[config.mk]
export PLATFORM = asap7
export DESIGN_NAME = frame_wr_ctrl
export DESIGN_NICKNAME = d
export VERILOG_FILES = /design/src/rtl/frame_pkg.sv /design/src/rtl/addr_bitrev.sv /design/src/rtl/frame_wr_ctrl.sv
export SDC_FILE = /design/constraint.sdc
export NUM_CORES = 1
export LEC_CHECK = 0
export BUFFER_PORTS_ARGS = -buffer_cell BUFx4_ASAP7_75t_R
export CAP_MARGIN = 20
export CORE_MARGIN = 3
export CORE_UTILIZATION = 50
export CORNER = TC
export CTS_CLUSTER_DIAMETER = 20
export DETAILED_ROUTE_END_ITERATION = 6
export GPL_TIMING_DRIVEN = 1
export PLACE_DENSITY = 0.83
export RECOVER_POWER = 50
export SYNTH_ARGS = -nofsm -noshare
export SYNTH_HDL_FRONTEND = slang
export SYNTH_SLANG_ARGS = --single-unit
[constraint.sdc]
# times in ps, capacitances in fF
create_clock -name i_clk -period 450 [get_ports i_clk]
set_input_delay 22.5 -clock i_clk [delete_from_list [all_inputs] [get_ports i_clk]]
set_output_delay 22.5 -clock i_clk [all_outputs]
set_load 5 [all_outputs]
[src/rtl/frame_pkg.sv]
// rtl/frame_pkg.sv - shared frame write/read constants and state encoding
//
// Contents:
//   DEFAULT_DATA_W / DEFAULT_ADDR_W : default geometry shared with the read-side address controller
//   ST_IDLE / ST_FILL / ST_FULL      : frame controller state encoding
package frame_pkg;

  localparam int DEFAULT_DATA_W = 8;
  localparam int DEFAULT_ADDR_W = 10;

  localparam logic [1:0] ST_IDLE = 2'd0;
  localparam logic [1:0] ST_FILL = 2'd1;
  localparam logic [1:0] ST_FULL = 2'd2;

endpackage

[src/rtl/addr_bitrev.sv]
// rtl/addr_bitrev.sv - combinational ADDR_W-bit address reversal with bypass
//
// Ports:
//   i_addr : linear address in
//   o_addr : bit-reversed address when BIT_REV != 0, otherwise i_addr unchanged
module addr_bitrev
  import frame_pkg::*;
#(
  parameter int ADDR_W  = DEFAULT_ADDR_W,
  parameter int BIT_REV = 0
) (
  input  logic [ADDR_W-1:0] i_addr,
  output logic [ADDR_W-1:0] o_addr
);

  if (BIT_REV != 0) begin : g_rev
    for (genvar i = 0; i < ADDR_W; i++) begin : g_bit
      assign o_addr[i] = i_addr[ADDR_W-1-i];
    end
  end else begin : g_pass
    assign o_addr = i_addr;
  end

endmodule

[src/rtl/frame_wr_ctrl.sv]
// rtl/frame_wr_ctrl.sv - one-frame-per-start sample capture into a block RAM write port
//
// Ports:
//   i_clk, i_rst                   : clock, synchronous active-high reset
//   i_start, i_abort, i_release    : frame control pulses
//   i_s_valid, i_s_data, o_s_ready : sample input handshake
//   o_wr_en, o_wr_addr, o_wr_data  : registered RAM write port (1-cycle latency)
//   o_busy, o_done, o_frame_ready  : frame status
//   o_frame_cnt                    : completed frame count, wraps at 256
module frame_wr_ctrl
  import frame_pkg::*;
#(
  parameter int DATA_W  = DEFAULT_DATA_W,
  parameter int ADDR_W  = DEFAULT_ADDR_W,
  parameter int BIT_REV = 0
) (
  input  logic              i_clk,
  input  logic              i_rst,
  input  logic              i_start,
  input  logic              i_abort,
  input  logic              i_s_valid,
  input  logic [DATA_W-1:0] i_s_data,
  output logic              o_s_ready,
  output logic              o_wr_en,
  output logic [ADDR_W-1:0] o_wr_addr,
  output logic [DATA_W-1:0] o_wr_data,
  output logic              o_busy,
  output logic              o_done,
  output logic              o_frame_ready,
  input  logic              i_release,
  output logic [7:0]        o_frame_cnt
);

  localparam logic [ADDR_W-1:0] LAST_CNT = '1;

  logic [1:0]        r_state;
  logic [ADDR_W-1:0] r_cnt;
  logic              r_wr_en;
  logic [ADDR_W-1:0] r_wr_addr;
  logic [DATA_W-1:0] r_wr_data;
  logic              r_done;
  logic [7:0]        r_frame_cnt;

  logic              w_fill;
  logic              w_hs;
  logic              w_last;
  logic [ADDR_W-1:0] w_map;

  assign w_fill = (r_state == ST_FILL);
  // abort wins over a sample presented in the same cycle: that sample is dropped, not written
  assign w_hs   = w_fill & i_s_valid & ~i_abort;
  assign w_last = w_hs & (r_cnt == LAST_CNT);

  addr_bitrev #(
    .ADDR_W  (ADDR_W),
    .BIT_REV (BIT_REV)
  ) u_map (
    .i_addr (r_cnt),
    .o_addr (w_map)
  );

  always_ff @(posedge i_clk) begin
    if (i_rst) begin
      r_state     <= ST_IDLE;
      r_cnt       <= '0;
      r_wr_en     <= 1'b0;
      r_wr_addr   <= '0;
      r_wr_data   <= '0;
      r_done      <= 1'b0;
      r_frame_cnt <= 8'd0;
    end else begin
      r_wr_en <= w_hs;
      r_done  <= w_last;
      if (w_hs) begin
        r_wr_addr <= w_map;
        r_wr_data <= i_s_data;
      end
      if (w_last) begin
        r_frame_cnt <= r_frame_cnt + 8'd1;
      end

      case (r_state)
        ST_IDLE: begin
          if (i_start) begin
            r_state <= ST_FILL;
            r_cnt   <= '0;
          end
        end
        ST_FILL: begin
          if (i_abort) begin
            r_state <= ST_IDLE;
          end else if (w_hs) begin
            // the increment past N-1 wraps to 0, harmless since the state leaves FILL
            r_cnt <= r_cnt + ADDR_W'(1);
            if (w_last) begin
              r_state <= ST_FULL;
            end
          end
        end
        ST_FULL: begin
          // release together with start chains straight into the next frame
          if (i_release && i_start) begin
            r_state <= ST_FILL;
            r_cnt   <= '0;
          end else if (i_release) begin
            r_state <= ST_IDLE;
          end
        end
        default: begin
          r_state <= ST_IDLE;
        end
      endcase
    end
  end

  assign o_s_ready     = w_fill;
  assign o_busy        = w_fill;
  assign o_frame_ready = (r_state == ST_FULL);
  assign o_wr_en       = r_wr_en;
  assign o_wr_addr     = r_wr_addr;
  assign o_wr_data     = r_wr_data;
  assign o_done        = r_done;
  assign o_frame_cnt   = r_frame_cnt;

endmodule

[asap7_excerpts/config.mk]
# From asap7/config.mk (excerpt)
# A value set with ?= is a default, which the design's own settings replace.
export DONT_USE_CELLS          = *x1p*_ASAP7* *xp*_ASAP7*
export DONT_USE_CELLS          += SDF* ICG*
export PLACE_DENSITY ?= 0.60
export MIN_ROUTING_LAYER       ?= M2
export MIN_CLK_ROUTING_LAYER   ?= M4
export MAX_ROUTING_LAYER       ?= M7
[asap7_excerpts/tech.lef]
# From asap7/lef/asap7_tech_1x_201209.lef (excerpt)
LAYER M2
  TYPE ROUTING ;
  DIRECTION HORIZONTAL ;
  WIDTH 0.018 ;
  PITCH 0.045 0.036 ;
END M2
LAYER M3
  TYPE ROUTING ;
  DIRECTION VERTICAL ;
  PITCH 0.036 ;
  WIDTH 0.018 ;
END M3
LAYER M4
  TYPE ROUTING ;
  DIRECTION HORIZONTAL ;
  PITCH 0.048 ;
  WIDTH 0.024 ;
END M4
LAYER M5
  TYPE ROUTING ;
  DIRECTION VERTICAL ;
  PITCH 0.048 ;
  WIDTH 0.024 ;
END M5
LAYER M6
  TYPE ROUTING ;
  DIRECTION HORIZONTAL ;
  PITCH 0.064 ;
  WIDTH 0.032 ;
END M6
LAYER M7
  TYPE ROUTING ;
  DIRECTION VERTICAL ;
  PITCH 0.064 ;
  WIDTH 0.032 ;
  TYPE ROUTING ;
  DIRECTION VERTICAL ;
END M7
# From asap7/lef/asap7sc7p5t_28_R_1x_220121a.lef (excerpt)
SITE asap7sc7p5t
  CLASS CORE ;
  SIZE 0.054 BY 0.270 ;
END asap7sc7p5t
[asap7_excerpts/setRC.tcl]
# From asap7/setRC.tcl (excerpt)
# kohm/um and fF/um, for estimates until the routed wires are extracted.
set_layer_rc -layer M2 -resistance 4.62311E-02 -capacitance 1.84542E-01
set_layer_rc -layer M3 -resistance 3.63251E-02 -capacitance 1.53955E-01
set_layer_rc -layer M4 -resistance 2.03083E-02 -capacitance 1.89434E-01
set_layer_rc -layer M5 -resistance 1.93005E-02 -capacitance 1.71593E-01
set_layer_rc -layer M6 -resistance 1.18619E-02 -capacitance 1.76146E-01
set_layer_rc -layer M7 -resistance 1.25311E-02 -capacitance 1.47030E-01
set_wire_rc -signal -resistance 3.23151E-02 -capacitance 1.73323E-01
set_wire_rc -clock -resistance 5.13971E-02 -capacitance 1.44549E-01
[asap7_excerpts/cells.lib]
/* Parts of the Liberty data used for synthesis and timing (excerpt, values as in the source).
   Cells: for some kinds of gate, the type with the most instances after synthesis (run 1). Some
   cells of the worst setup path after layout (run 1) are included. Delay tables are given for some
   arcs of that path, cut to the rows and columns near its slews and loads. Units and nominal
   conditions, the same in each file, are given once. Other cells, attributes and tables are
   omitted. */
/* asap7/lib/NLDM/asap7sc7p5t_INVBUF_RVT_TT_nldm_220122.lib.gz */
library (asap7sc7p5t_INVBUF_RVT_TT_nldm_211120) {
  delay_model : table_lookup;
  capacitive_load_unit (1,ff);
  leakage_power_unit : "1pW";
  time_unit : "1ps";
  voltage_unit : "1V";
  nom_temperature : 25;
  nom_voltage : 0.7;
  operating_conditions (PVT_0P7V_25C) {
    process : 1;
    temperature : 25;
    voltage : 0.7;
  }
  cell (INVx1_ASAP7_75t_R) {
    area : 0.04374;
    leakage_power () {
      value : 51.1588;
    }
    pin (Y) {
      direction : output;
      function : "!A";
      max_capacitance : 46.08;
    }
    pin (A) {
      direction : input;
      capacitance : 0.619928;
    }
  }
}
/* asap7/lib/NLDM/asap7sc7p5t_OA_RVT_TT_nldm_211120.lib.gz */
library (asap7sc7p5t_OA_RVT_TT_nldm_211120) {
  lu_table_template (delay_template_7x7_x1) {
    variable_1 : input_net_transition;
    variable_2 : total_output_net_capacitance;
  }
  cell (OA211x2_ASAP7_75t_R) {
    area : 0.11664;
    leakage_power () {
      value : 158.446;
    }
    pin (Y) {
      direction : output;
      function : "(A1 * B * C) + (A2 * B * C)";
      max_capacitance : 92.16;
    }
    pin (A1) {
      direction : input;
      capacitance : 0.488092;
    }
    pin (A2) {
      direction : input;
      capacitance : 0.516908;
    }
    pin (B) {
      direction : input;
      capacitance : 0.393812;
    }
    pin (C) {
      direction : input;
      capacitance : 0.404454;
    }
  }
  cell (OAI21x1_ASAP7_75t_R) {
    area : 0.11664;
    pin (Y) {
      direction : output;
      function : "(!A1 * !A2) + (!B)";
      max_capacitance : 46.08;
      timing () {
        related_pin : "A2";
        timing_sense : negative_unate;
        timing_type : combinational;
        cell_rise (delay_template_7x7_x1) {
          index_1 ("40, 80, 160");
          index_2 ("0.72, 1.44");
          values ( \
            "17.7709, 21.4119", \
            "22.9054, 27.3503", \
            "29.9966, 36.0839" \
          );
        }
      }
    }
    pin (A1) {
      direction : input;
      capacitance : 1.1124;
    }
    pin (A2) {
      direction : input;
      capacitance : 0.952497;
    }
    pin (B) {
      direction : input;
      capacitance : 1.25069;
    }
  }
}
/* asap7/lib/NLDM/asap7sc7p5t_SEQ_RVT_TT_nldm_220123.lib */
library (asap7sc7p5t_SEQ_RVT_TT_nldm_220123) {
  lu_table_template (delay_template_7x7) {
    variable_1 : input_net_transition;
    variable_2 : total_output_net_capacitance;
  }
  cell (DFFHQNx1_ASAP7_75t_R) {
    area : 0.2916;
    leakage_power () {
      value : 229.737;
    }
    pin (QN) {
      direction : output;
      function : "IQN";
      max_capacitance : 46.08;
      timing () {
        related_pin : "CLK";
        timing_sense : non_unate;
        timing_type : rising_edge;
        cell_fall (delay_template_7x7) {
          index_1 ("20, 40");
          index_2 ("1.44, 2.88, 5.76, 11.52");
          values ( \
            "55.6394, 63.9543, 76.3841, 97.0178", \
            "61.2689, 69.5821, 82.014, 102.663" \
          );
        }
      }
    }
    pin (CLK) {
      direction : input;
      capacitance : 0.474736;
    }
    pin (D) {
      direction : input;
      capacitance : 0.558822;
    }
    ff (IQN,IQNN) {
      clocked_on : "CLK";
      next_state : "!D";
    }
  }
}
/* asap7/lib/NLDM/asap7sc7p5t_SIMPLE_RVT_TT_nldm_211120.lib.gz */
library (asap7sc7p5t_SIMPLE_RVT_TT_nldm_211120) {
  lu_table_template (delay_template_7x7_x1) {
    variable_1 : input_net_transition;
    variable_2 : total_output_net_capacitance;
  }
  cell (AND3x2_ASAP7_75t_R) {
    area : 0.10206;
    pin (Y) {
      direction : output;
      function : "(A * B * C)";
      max_capacitance : 92.16;
      timing () {
        related_pin : "C";
        timing_sense : positive_unate;
        timing_type : combinational;
        cell_rise (delay_template_7x7_x1) {
          index_1 ("20, 40");
          index_2 ("1.44, 2.88, 5.76");
          values ( \
            "31.2282, 35.4503, 42.4822", \
            "34.4081, 38.6783, 45.7225" \
          );
        }
      }
    }
    pin (A) {
      direction : input;
      capacitance : 0.590458;
    }
    pin (B) {
      direction : input;
      capacitance : 0.550805;
    }
    pin (C) {
      direction : input;
      capacitance : 0.584114;
    }
  }
  cell (NAND2x1_ASAP7_75t_R) {
    area : 0.08748;
    leakage_power () {
      value : 91.2355;
    }
    pin (Y) {
      direction : output;
      function : "(!A) + (!B)";
      max_capacitance : 46.08;
    }
    pin (A) {
      direction : input;
      capacitance : 0.990183;
    }
    pin (B) {
      direction : input;
      capacitance : 0.990331;
    }
  }
  cell (OR4x1_ASAP7_75t_R) {
    area : 0.10206;
    pin (Y) {
      direction : output;
      function : "(A) + (B) + (C) + (D)";
      max_capacitance : 46.08;
      timing () {
        related_pin : "A";
        timing_sense : positive_unate;
        timing_type : combinational;
        cell_fall (delay_template_7x7_x1) {
          index_1 ("20, 40, 80, 160");
          index_2 ("2.88, 5.76, 11.52");
          values ( \
            "45.5377, 56.5837, 76.3293", \
            "51.1899, 62.2446, 81.9758", \
            "60.4767, 71.8602, 91.7959", \
            "73.6248, 84.9738, 105.066" \
          );
        }
      }
      timing () {
        related_pin : "D";
        timing_sense : positive_unate;
        timing_type : combinational;
        cell_fall (delay_template_7x7_x1) {
          index_1 ("10, 20, 40");
          index_2 ("2.88, 5.76, 11.52");
          values ( \
            "48.3407, 59.393, 79.099", \
            "50.2253, 61.2706, 80.98", \
            "53.5922, 64.6341, 84.3385" \
          );
        }
      }
    }
    pin (A) {
      direction : input;
      capacitance : 0.596175;
    }
    pin (B) {
      direction : input;
      capacitance : 0.551855;
    }
    pin (C) {
      direction : input;
      capacitance : 0.547777;
    }
    pin (D) {
      direction : input;
      capacitance : 0.567232;
    }
  }
  cell (OR5x1_ASAP7_75t_R) {
    area : 0.11664;
    pin (Y) {
      direction : output;
      function : "(A) + (B) + (C) + (D) + (E)";
      max_capacitance : 46.08;
      timing () {
        related_pin : "B";
        timing_sense : positive_unate;
        timing_type : combinational;
        cell_fall (delay_template_7x7_x1) {
          index_1 ("40, 80, 160");
          index_2 ("1.44, 2.88, 5.76");
          values ( \
            "52.3407, 59.5825, 71.4489", \
            "60.2643, 67.7799, 79.8665", \
            "71.9537, 79.4567, 91.8224" \
          );
        }
      }
    }
    pin (A) {
      direction : input;
      capacitance : 0.516661;
    }
    pin (B) {
      direction : input;
      capacitance : 0.469667;
    }
    pin (C) {
      direction : input;
      capacitance : 0.468006;
    }
    pin (D) {
      direction : input;
      capacitance : 0.468636;
    }
    pin (E) {
      direction : input;
      capacitance : 0.505944;
    }
  }
}
* The excerpt's cells in the synthesized netlist (run 1) *
instances and area
  library cell      count  area (um^2)
  DFFHQNx1          40     11.664
  INVx1             40     1.750
  OA211x2           18     2.100
  NAND2x1           14     1.225
  OR4x1             6      0.612
  OAI21x1           5      0.583
  OR5x1             2      0.233
  AND3x2            1      0.102
  other types (16)  78     7.698
  total             204    25.967

* Slew, load and delay along the final worst setup path (run 1) *
Extracted parasitics: loads include the wires, and delays are computed at the effective capacitance, not at the whole load.

start of the path
  path kind = flip-flop to flip-flop
  launch clock arrival = 51.8 ps

arcs
  library cell  arc        transitions   wire delay to the input (ps)  slew at the input (ps)  fanout  load capacitance (fF)  cell delay (ps)
  DFFHQNx1      CLK -> QN  rise -> fall  0.0                           32.9                    5       4.11                   72.7
  OR4x1         A -> Y     fall -> fall  0.2                           44.6                    4       3.11                   53.1
  OR4x1         D -> Y     fall -> fall  0.3                           31.4                    11      8.88                   73.3
  OR5x1         B -> Y     fall -> fall  1.1                           71.9                    4       4.01                   70.5
  OAI21x1       A2 -> Y    fall -> rise  0.6                           41.7                    1       0.71                   17.9
  AND3x2        C -> Y     rise -> rise  0.1                           20.3                    1       0.67                   29.0

end of the path
  arrival time = 370.6 ps
  data required time = 490.7 ps
  slack = 120.2 ps

==> results of run 1 <==
[worst max-delay path: stages (launching register included)]
cell and delay (ps):
DFFHQNx1 73, OR4x1 53, OR4x1 73, OR5x1 71
OAI21x1 18, AND3x2 29
[cells in the mapped netlist]
master / count / area, um2
DFFHQNx1: 40 / 11.7
OR2x2: 11 / 0.962
AND2x2: 11 / 0.962
BUFx6f: 1 / 0.146
NOR2x1: 2 / 0.175
XNOR2x1: 2 / 0.350
OA211x2: 18 / 2.10
INVx1: 40 / 1.75
OR3x1: 9 / 0.787
AOI211x1: 2 / 0.350
XOR2x2: 1 / 0.160
AO221x1: 1 / 0.146
XNOR2x2: 4 / 0.642
OAI21x1: 5 / 0.583
AND3x2: 1 / 0.102
OR5x1: 2 / 0.233
NAND2x1: 14 / 1.22
OR4x1: 6 / 0.612
NOR3x1: 2 / 0.321
AND3x1: 12 / 1.05
AND5x1: 1 / 0.117
BUFx2: 11 / 0.802
AO32x1: 1 / 0.117
AO21x1: 7 / 0.612
[final cells by class]
cell class	instances	area, um2
Fill cell	275	16.7
Sequential cell	40	11.7
Multi-Input combinational cell	112	11.6
Timing Repair Buffer	47	4.72
Inverter	40	1.75
Tap cell	50	1.46
Clock buffer	8	0.627
[sequential cells by signal, summed over array words and instances, names as in the netlist]
signal and count:
o_done 1, o_frame_cnt 8, o_wr_addr 10, o_wr_data 8, o_wr_en 1, r_cnt 10
r_state 2
[per-layer routing]
layer | part of all wire (%) | wire length (um)
M2 | 41 | 209
M3 | 42 | 217
M4 | 11 | 58
M5 | 6.0 | 31
M6 | 0 | 0
M7 | 0 | 0
[path summary, 6_finish.rpt]
kind,endpoint,depth (start not counted),start
worst max register to register,o_frame_cnt[7],5,r_cnt[0]
worst max-delay path,o_frame_cnt[7],5,r_cnt[0]
worst min register to register,o_wr_addr[0],1,o_wr_addr[0]
worst min-delay path,r_state[0],3,i_start
[stage by stage]
stage | utilization [%] | cells | setup slack (ps) | hold WS [ps] | total power, uW
after floorplan | - | 204 | 161 | 18.2 | 131
final | 65.7 | 297 | 120 | 11.6 | 188
after detailed placement | 64.1 | 287 | 121 | 46.8 | 140
after CTS | 65.5 | 296 | 121 | 0.136 | 188
after global routing | 65.7 | 297 | 109 | 9.01 | 193
after global placement | 64.1 | 287 | 127 | 46.6 | 140
[power groups by stage]
stage                     Clock (uW)  Combinational [uW]  Sequential [uW]
after floorplan                    0                16.8              115
after global placement             0                25.0              115
after detailed placement           0                25.1              115
after CTS                       52.8                25.4              110
after global routing            56.1                26.5              110
final                           52.4                25.2              110
[kinds of logic after synthesis]
kind of cell / share of synthesized area [%]
AO/OA/AOI/OAI: 15.0
XOR/XNOR: 4.44
AND/OR/NAND/NOR: 25.2
flip-flops: 44.9
buffers and inverters: 10.4
==> flow_metrics.env, run 1 <==
export IMPL_global_route_usage_m2_pct=7.73
export IMPL_detailedRoute_firstIterationViolations=39
export IMPL_cts_made_buffers=5
export IMPL_h_tree_depth=2
export IMPL_cts_hold_fix_buffers=1
export IMPL_seq_area_frac_synth_pct=44.9
export IMPL_maxSlewViolCount=0
export IMPL_master_cell_of_the_clock_root_buffer="BUFx2"
export IMPL_finClkSkew_ps=4.64
export IMPL_initial_utilization_pct=53.6
export IMPL_area_growth_syn_to_layout_pct=22.6
export IMPL_share_of_cells_above_drive_strength_1_pct=40.9
export IMPL_design_final_nets=260
export IMPL_die_width_um=13.2
export IMPL_path_class="flop to flop"
export IMPL_critical_path_end_type="flop"
export IMPL_switching_fraction_pct=25.4
export IMPL_fin_setup_tns_ps=0
export IMPL_critical_path_data_required_time_ps=491
export IMPL_via_per_inst=6.14
export IMPL_area_inside_the_core_boundary_um2=48.5
export IMPL_ys_seq_elements=40
export IMPL_clockPowerShare_pct=27.9
export IMPL_yosys_warnings=1
export IMPL_chipHeight_um=13.2
export IMPL_finish_instance_area_um2=31.8
export IMPL_relSlewSlack_pct=47.1
export IMPL_hold_path_class="input port to flop"
export IMPL_global_route_usage_total_pct=3.64
export IMPL_synth_distinct_cells=24
export IMPL_final_antenna_net_count=0
export IMPL_unrepaired_setup_endpoints_after_global_routing="no"
export IMPL_pin_count_of_the_biggest_net_entering_global_routing=30
export IMPL_crit_path_start_kind="flop"
export IMPL_outcome="complete, no violations"
export IMPL_power_density_nw_per_um2=5890
export IMPL_postCtsResizedCells=0
export IMPL_tritoncts="done"
export IMPL_postCtsSetupRepairBufs=0
export IMPL_clock_sinks=40
export IMPL_mostFrequentLayoutCell="BUFx4"
export IMPL_maxCapViolations=0
export IMPL_dr_pass1_iters=4
export IMPL_dpl_instance_area_um2=31.1
export IMPL_synthesized_cell_area_um2=26.0
export IMPL_n_antenna_cell=0
export IMPL_final_setup_viol_count=0
export IMPL_cellInternalPower_uw=140
export IMPL_p_leak_uw=0.0322
export IMPL_critical_path_peak_fanout=11
export IMPL_tightestPinTransition_ps=169
export IMPL_clk_path_buf_depth=2
export IMPL_finalWeightedCongestion=0.495
export IMPL_clk_pin_slew_ps=34
export IMPL_syn_instance_count=204
export IMPL_fmax_mhz=3030
export IMPL_num_vias=1824
export IMPL_drc=0
export IMPL_power_frac_comb_pct=13.4
export IMPL_number_of_i_o_pins=45
export IMPL_reg2reg_setup_slack_ps=120
export IMPL_dieArea_um2=174
export IMPL_numPortBuffers=44
export IMPL_globalRoute_totalOverflow=0
export IMPL_cp_arrival_ps=371
export IMPL_routed_wire_length_per_instance_um=1.74
export IMPL_sequentialPowerShare_pct=58.6
export IMPL_mostFrequentLayoutCells="44 x BUFx4, 40 x INVx1, 40 x DFFHQNx1"
export IMPL_mappedNetlistNets=218
export IMPL_groute_layer_m3_usage_pct=6.29
export IMPL_place_detailed_hpwl_um=409
export IMPL_grt_pass1_wl_um=830
export IMPL_final_min_period_over_clock_period_pct=73.3
export IMPL_syn_area_per_cell_um2=0.127
export IMPL_global_route_peak_usage_layer="M2"
export IMPL_switching_power_summed_over_all_nets_uw=47.6
export IMPL_via_count_of_the_first_global_routing_pass=1684
export IMPL_wl_um=516
export IMPL_final_min_clock_period_ps=330
export IMPL_irDropWorstVdd_mv=1.47
export IMPL_clkLatencyLatePin_ps=53
export IMPL_m4_usage_pct=2.26
export IMPL_row_count=25
export IMPL_finalHoldViolCount=0
(Power assumes the default switching activity.)
==> run 2, diff against run 1 <==
Settings changed: CORE_UTILIZATION 50 to 49, PLACE_DENSITY 0.83 to 0.85.
Clock period 450 ps to 290 ps, I/O delays scaled along.
==> run 2 against run 1 <==
- via count is 0.16% lower
- total power rose by 47%
- combinational power grew 63%
- global-route usage is 0.080 points higher
- setup slack worse by 110 ps
- register-to-register slack got worse by 110 ps
- count of clock-buffer cells in the layout is 3 lower
- sequential share of layout area shrank 1.2 points
- sequential power increased by 55%
- hold slack lost 6.6 ps
- routed wire length rose by 3.7%
==> flow_metrics.env, run 2 (synthesis gave the netlist of run 1 again) <==
export IMPL_outcome="complete, no violations"
export IMPL_n_antenna_cell=0
export IMPL_final_min_clock_period_ps=276
export IMPL_multi_input_gate_area_um2=11.6
export IMPL_finalHoldViolCount=0
export IMPL_drc=0
export IMPL_die_width_um=13.3
export IMPL_detailedRoute_firstIterationViolations=61
export IMPL_route_m4_wl_um=64
export IMPL_postCtsSetupRepairBufs=0
export IMPL_finalWeightedCongestion=0.492
export IMPL_cellInternalPower_uw=206
export IMPL_timing_critical_path_max_delay_family="simple AND/OR/NAND/NOR gates"
export IMPL_tightestPinTransition_ps=93.3
export IMPL_clk_pin_slew_ps=34
export IMPL_cts_hold_fix_buffers=2
export IMPL_power_frac_comb_pct=14.9
export IMPL_area_inside_the_core_boundary_um2=50.8
export IMPL_pin_count_of_the_biggest_net_entering_global_routing=21
export IMPL_num_fill_cells=265
export IMPL_fmax_mhz=3630
export IMPL_chipHeight_um=13.3
export IMPL_design_final_nets=273
export IMPL_initial_utilization_pct=51.1
export IMPL_final_setup_viol_count=0
export IMPL_fin_setup_tns_ps=0
export IMPL_maxCapViolations=0
export IMPL_cts_made_buffers=5
export IMPL_num_vias=1821
export IMPL_numPortBuffers=44
export IMPL_area_growth_syn_to_layout_pct=26.6
export IMPL_crit_top_cell="OR4x1"
export IMPL_mostFrequentLayoutCell="BUFx4"
export IMPL_h_tree_depth=2
export IMPL_share_of_cells_above_drive_strength_1_pct=43.2
export IMPL_globalRoute_totalOverflow=0
export IMPL_number_of_i_o_pins=45
export IMPL_critical_path_data_required_time_ps=330
export IMPL_routed_wire_length_per_instance_um=1.73
export IMPL_sequentialPowerShare_pct=61.8
export IMPL_tritoncts="done"
export IMPL_mostFrequentLayoutCells="44 x BUFx4, 40 x INVx1, 40 x DFFHQNx1"
export IMPL_via_count_of_the_first_global_routing_pass=1776
export IMPL_dr_pass1_iters=3
export IMPL_register_area_um2=11.7
export IMPL_wl_um=535
export IMPL_p_leak_uw=0.0347
export IMPL_master_cell_of_the_clock_root_buffer="BUFx2"
export IMPL_finClkSkew_ps=5.32
export IMPL_critical_path_slowest_cell="DFFHQNx1"
export IMPL_clock_sinks=40
export IMPL_preCtsSetupSlack_ps=13.7
export IMPL_timing_hold_ws_ps=5.00
export IMPL_global_route_usage_total_pct=3.72
export IMPL_postCtsResizedCells=0
export IMPL_crit_path_start_kind="flop"
export IMPL_critical_path_peak_fanout=9
export IMPL_unrepaired_setup_endpoints_after_global_routing="no"
export IMPL_hold_path_class="input port to flop"
export IMPL_final_min_period_over_clock_period_pct=95.1
export IMPL_row_count=26
export IMPL_irDropWorstVdd_mv=2.06
export IMPL_critical_path_n_buffers_inverters=1
export IMPL_max_stage_delay_ps=58
export IMPL_clkLatencyLatePin_ps=52
export IMPL_relSlewSlack_pct=70.8
export IMPL_maxSlewViolCount=0
export IMPL_final_antenna_net_count=0
export IMPL_dr_wl_m3_um=237
export IMPL_wirelength_m2_um=196
export IMPL_path_class="flop to flop"
export IMPL_switching_fraction_pct=25.2
export IMPL_cp_arrival_ps=316
export IMPL_grt_pass1_wl_um=867
export IMPL_clk_path_buf_depth=2
export IMPL_clockPowerShare_pct=23.3
export IMPL_dieArea_um2=176
export IMPL_setup_ws_ps=14.3
export IMPL_via_per_inst=5.89
export IMPL_place_detailed_hpwl_um=439
export IMPL_power_density_nw_per_um2=8380
export IMPL_critical_path_end_type="flop"
export IMPL_worstPathCellList="OR4x1 > OR4x1 > BUFx6f > OR4x1 > NAND2x1 > AND3x1"
export IMPL_switching_power_summed_over_all_nets_uw=69.5
## run 2: final timing paths
check	startpoint	to	slack [ps]	depth (start not counted)
setup / recovery	r_cnt[3]	o_frame_cnt[2]	14	6
hold / removal	i_start	r_state[0]	5	3
setup reg to reg	r_cnt[3]	o_frame_cnt[2]	14	6
hold reg to reg	o_wr_addr[0]	o_wr_addr[0]	60	1
## run 2: power groups by stage
stage | combinational (uW) | clock, uW | sequential, uW
after detailed placement | 41.2 | 0 | 178
final | 41.0 | 64.1 | 170
after CTS | 41.7 | 64.7 | 170
after global routing | 43.2 | 69.3 | 170
after global placement | 40.8 | 0 | 177
after floorplan | 26.0 | 0 | 178
## run 2: through the flow
step | utilization [%] | instance area, um2 | total power, uW | instances
2_1_floorplan | - | 26.0 | 204 | 204
5_1_grt | 64.7 | 32.9 | 283 | 309
6_report | 64.7 | 32.9 | 275 | 309
3_5_place_dp | 63.7 | 32.4 | 219 | 302
3_3_place_gp | 63.7 | 32.4 | 218 | 302
4_1_cts | 64.7 | 32.9 | 277 | 309
## run 2: tightest hold or removal path: cells and delay by family
family,cells,cell delay [ps]
compound gates,1,23
buf+inv,1,23
simple gates,1,16
## run 2: layout make-up
type | instances | area share [%]
sequential | 40 | 35.5
multi-input combinational | 112 | 35.3
timing repair buffer | 60 | 18.1
inverter | 40 | 5.32
tap | 52 | 4.61
clock buffer | 5 | 1.11
## run 2: layer usage
| metal | vias up | part of all wire, % | track usage [%] |
|---|---|---|---|
| M7 | - | 0 | 0 |
| M6 | 0 | 0 | 0 |
| M2 | 938 | 37 | 7.79 |
| M3 | 88 | 44 | 6.73 |
| M1 | 765 | - | - |
| M4 | 30 | 12 | 2.04 |
| M5 | 0 | 6.7 | 1.67 |
==> run 3, diff against run 2 <==
Settings changed: PLACE_DENSITY 0.85 to 0.77.
==> run 3 against run 2 <==
- via count shrank 2.4%
- critical path depth shrank 1
- critical endpoint is now o_frame_cnt[7]
- cell count grew 1.6%
- routed wire length shrank 2.2%
==> flow_metrics.env, run 3 (synthesis gave the netlist of run 1 again) <==
export IMPL_globalRoute_totalOverflow=0
export IMPL_worstPathCellList="OR3x1 > OR5x1 > OR5x1 > OAI21x1 > AND3x2"
export IMPL_via_count_of_the_first_global_routing_pass=1666
export IMPL_hold_path_class="input port to flop"
export IMPL_reg2regPathDepth=5
export IMPL_wl_um=523
export IMPL_path_class="flop to flop"
export IMPL_r2r_end="o_frame_cnt[7]"
export IMPL_area_inside_the_core_boundary_um2=50.8
export IMPL_finClkSkew_ps=5.15
export IMPL_p_leak_uw=0.0348
export IMPL_timing_critical_path_max_delay_family="simple AND/OR/NAND/NOR gates"
export IMPL_row_count=26
export IMPL_cts_made_buffers=5
export IMPL_clock_sinks=40
export IMPL_cellInternalPower_uw=209
export IMPL_power_density_nw_per_um2=8580
export IMPL_mostFrequentLayoutCell="BUFx4"
export IMPL_area_growth_syn_to_layout_pct=27.5
export IMPL_clkLatencyLatePin_ps=53
export IMPL_finalHoldViolCount=0
export IMPL_critical_path_end_type="flop"
export IMPL_grt_pass1_wl_um=820
export IMPL_n_antenna_cell=0
export IMPL_dieArea_um2=176
export IMPL_finalWeightedCongestion=0.490
export IMPL_crit_top_cell="OR5x1"
export IMPL_reg2reg_setup_slack_ps=8
export IMPL_cp_arrival_ps=324
export IMPL_global_route_usage_total_pct=3.63
export IMPL_share_of_cells_above_drive_strength_1_pct=44.3
export IMPL_clockPowerShare_pct=25.5
export IMPL_crit_path_start_kind="flop"
export IMPL_tightestPinTransition_ps=61.9
export IMPL_chipHeight_um=13.3
export IMPL_via_per_inst=5.66
export IMPL_master_cell_of_the_clock_root_buffer="BUFx2"
export IMPL_mostFrequentLayoutCells="44 x BUFx4, 40 x INVx1, 40 x DFFHQNx1"
export IMPL_clk_pin_slew_ps=34
export IMPL_switching_power_summed_over_all_nets_uw=75.5
export IMPL_num_vias=1778
export IMPL_critical_path_peak_fanout=6
export IMPL_design_final_nets=276
export IMPL_clk_path_buf_depth=2
export IMPL_final_setup_viol_count=0
export IMPL_cp_depth=5
export IMPL_critical_path_slowest_cell="OR5x1"
export IMPL_tritoncts="done"
export IMPL_fmax_mhz=3550
export IMPL_final_min_clock_period_ps=282
export IMPL_relSlewSlack_pct=80.6
export IMPL_initial_utilization_pct=51.1
export IMPL_maxSlewViolCount=0
export IMPL_numPortBuffers=44
export IMPL_place_detailed_hpwl_um=417
export IMPL_h_tree_depth=2
export IMPL_final_min_period_over_clock_period_pct=97.2
export IMPL_sequentialPowerShare_pct=59.9
export IMPL_postCtsResizedCells=0
export IMPL_pin_count_of_the_biggest_net_entering_global_routing=24
export IMPL_unrepaired_setup_endpoints_after_global_routing="no"
export IMPL_number_of_i_o_pins=45
export IMPL_fin_setup_tns_ps=0
export IMPL_maxCapViolations=0
export IMPL_max_stage_delay_ps=68
export IMPL_post_place_cells=300
export IMPL_drc=0
export IMPL_dr_pass1_iters=2
export IMPL_die_width_um=13.3
export IMPL_routed_wire_length_per_instance_um=1.67
export IMPL_irDropWorstVdd_mv=1.73
export IMPL_critical_path_data_required_time_ps=332
export IMPL_switching_fraction_pct=26.6
export IMPL_worst_setup_path_endpoint="o_frame_cnt[7]"
export IMPL_critical_path_n_buffers_inverters=0
export IMPL_final_antenna_net_count=0
export IMPL_setup_worst_path_start="r_cnt[9]"
export IMPL_power_frac_comb_pct=14.6
export IMPL_detailedRoute_firstIterationViolations=25
export IMPL_critical_path_reg2reg_startpoint="r_cnt[9]"
export IMPL_outcome="complete, no violations"
export IMPL_finish_cell_count_without_fillers=314
-- run 3: through the flow --
stage	hold WS, ps	cell area (um2)	worst slack [ps]	power, uW	util, %
after floorplan	10.2	26.0	1.04	204	-
after global placement	38.7	32.1	9.85	218	63.1
after detailed placement	39.0	32.1	6.91	219	63.1
after CTS	1.37	32.7	5.63	286	64.4
after global routing	4.35	33.1	0.457	293	65.2
final	7.70	33.1	8.08	284	65.2
-- run 3: repair_timing --
action / CTS / global route
setup buffers: 0 / 3
endpoints found under the setup margin: 0 / 5
hold endpoints to repair: 4 / 2
hold buffers: 2 / 2
-- run 3: worst register-to-register path, stage by stage, from the launching register on --
cell and delay, ps:
DFFHQNx1 64, OR3x1 33, OR5x1 60, OR5x1 68, OAI21x1 18, AND3x2 29
-- run 3: area by class of cell --
| class | instances | area, um2 |
|---|---|---|
| clock buffer | 5 | 0.365 |
| clock inverter | 2 | 0.146 |
| fill | 279 | 17.7 |
| inverter | 40 | 1.75 |
| multi-input combinational | 112 | 11.6 |
| sequential | 40 | 11.7 |
| tap | 52 | 1.52 |
| timing repair buffer | 63 | 6.07 |
-- run 3: worst min path at each step --
stage / startpoint / endpoint / slack, ps / depth (start not counted)
2_1_floorplan: i_rst / o_wr_addr[0] / 10 / 1
3_3_place_gp: i_rst / o_wr_addr[0] / 39 / 2
3_5_place_dp: i_rst / o_wr_addr[0] / 39 / 2
4_1_cts: i_rst / r_state[1] / 1 / 4
5_1_grt: i_abort / r_state[1] / 4 / 4
6_report: i_abort / r_state[1] / 8 / 4
-- run 3: routing by layer --
metal / routed length, um / share of wire [%] / vias up / GRT usage [%]
M7: 0 / 0 / - / 0
M6: 0 / 0 / 0 / 0
M5: 30 / 5.7 / 0 / 1.53
M4: 62 / 12 / 30 / 2.44
M3: 218 / 42 / 78 / 6.34
M2: 212 / 41 / 897 / 7.54
M1: - / - / 773 / -
-- run 3: power by group through the flow --
stage	Combinational, uW	Sequential, uW	Clock (uW)
floorplan	26.0	178	0
global placement	40.9	178	0
detailed placement	41.0	178	0
CTS	41.6	170	74.4
global route	43.5	170	79.2
finish	41.5	170	72.5
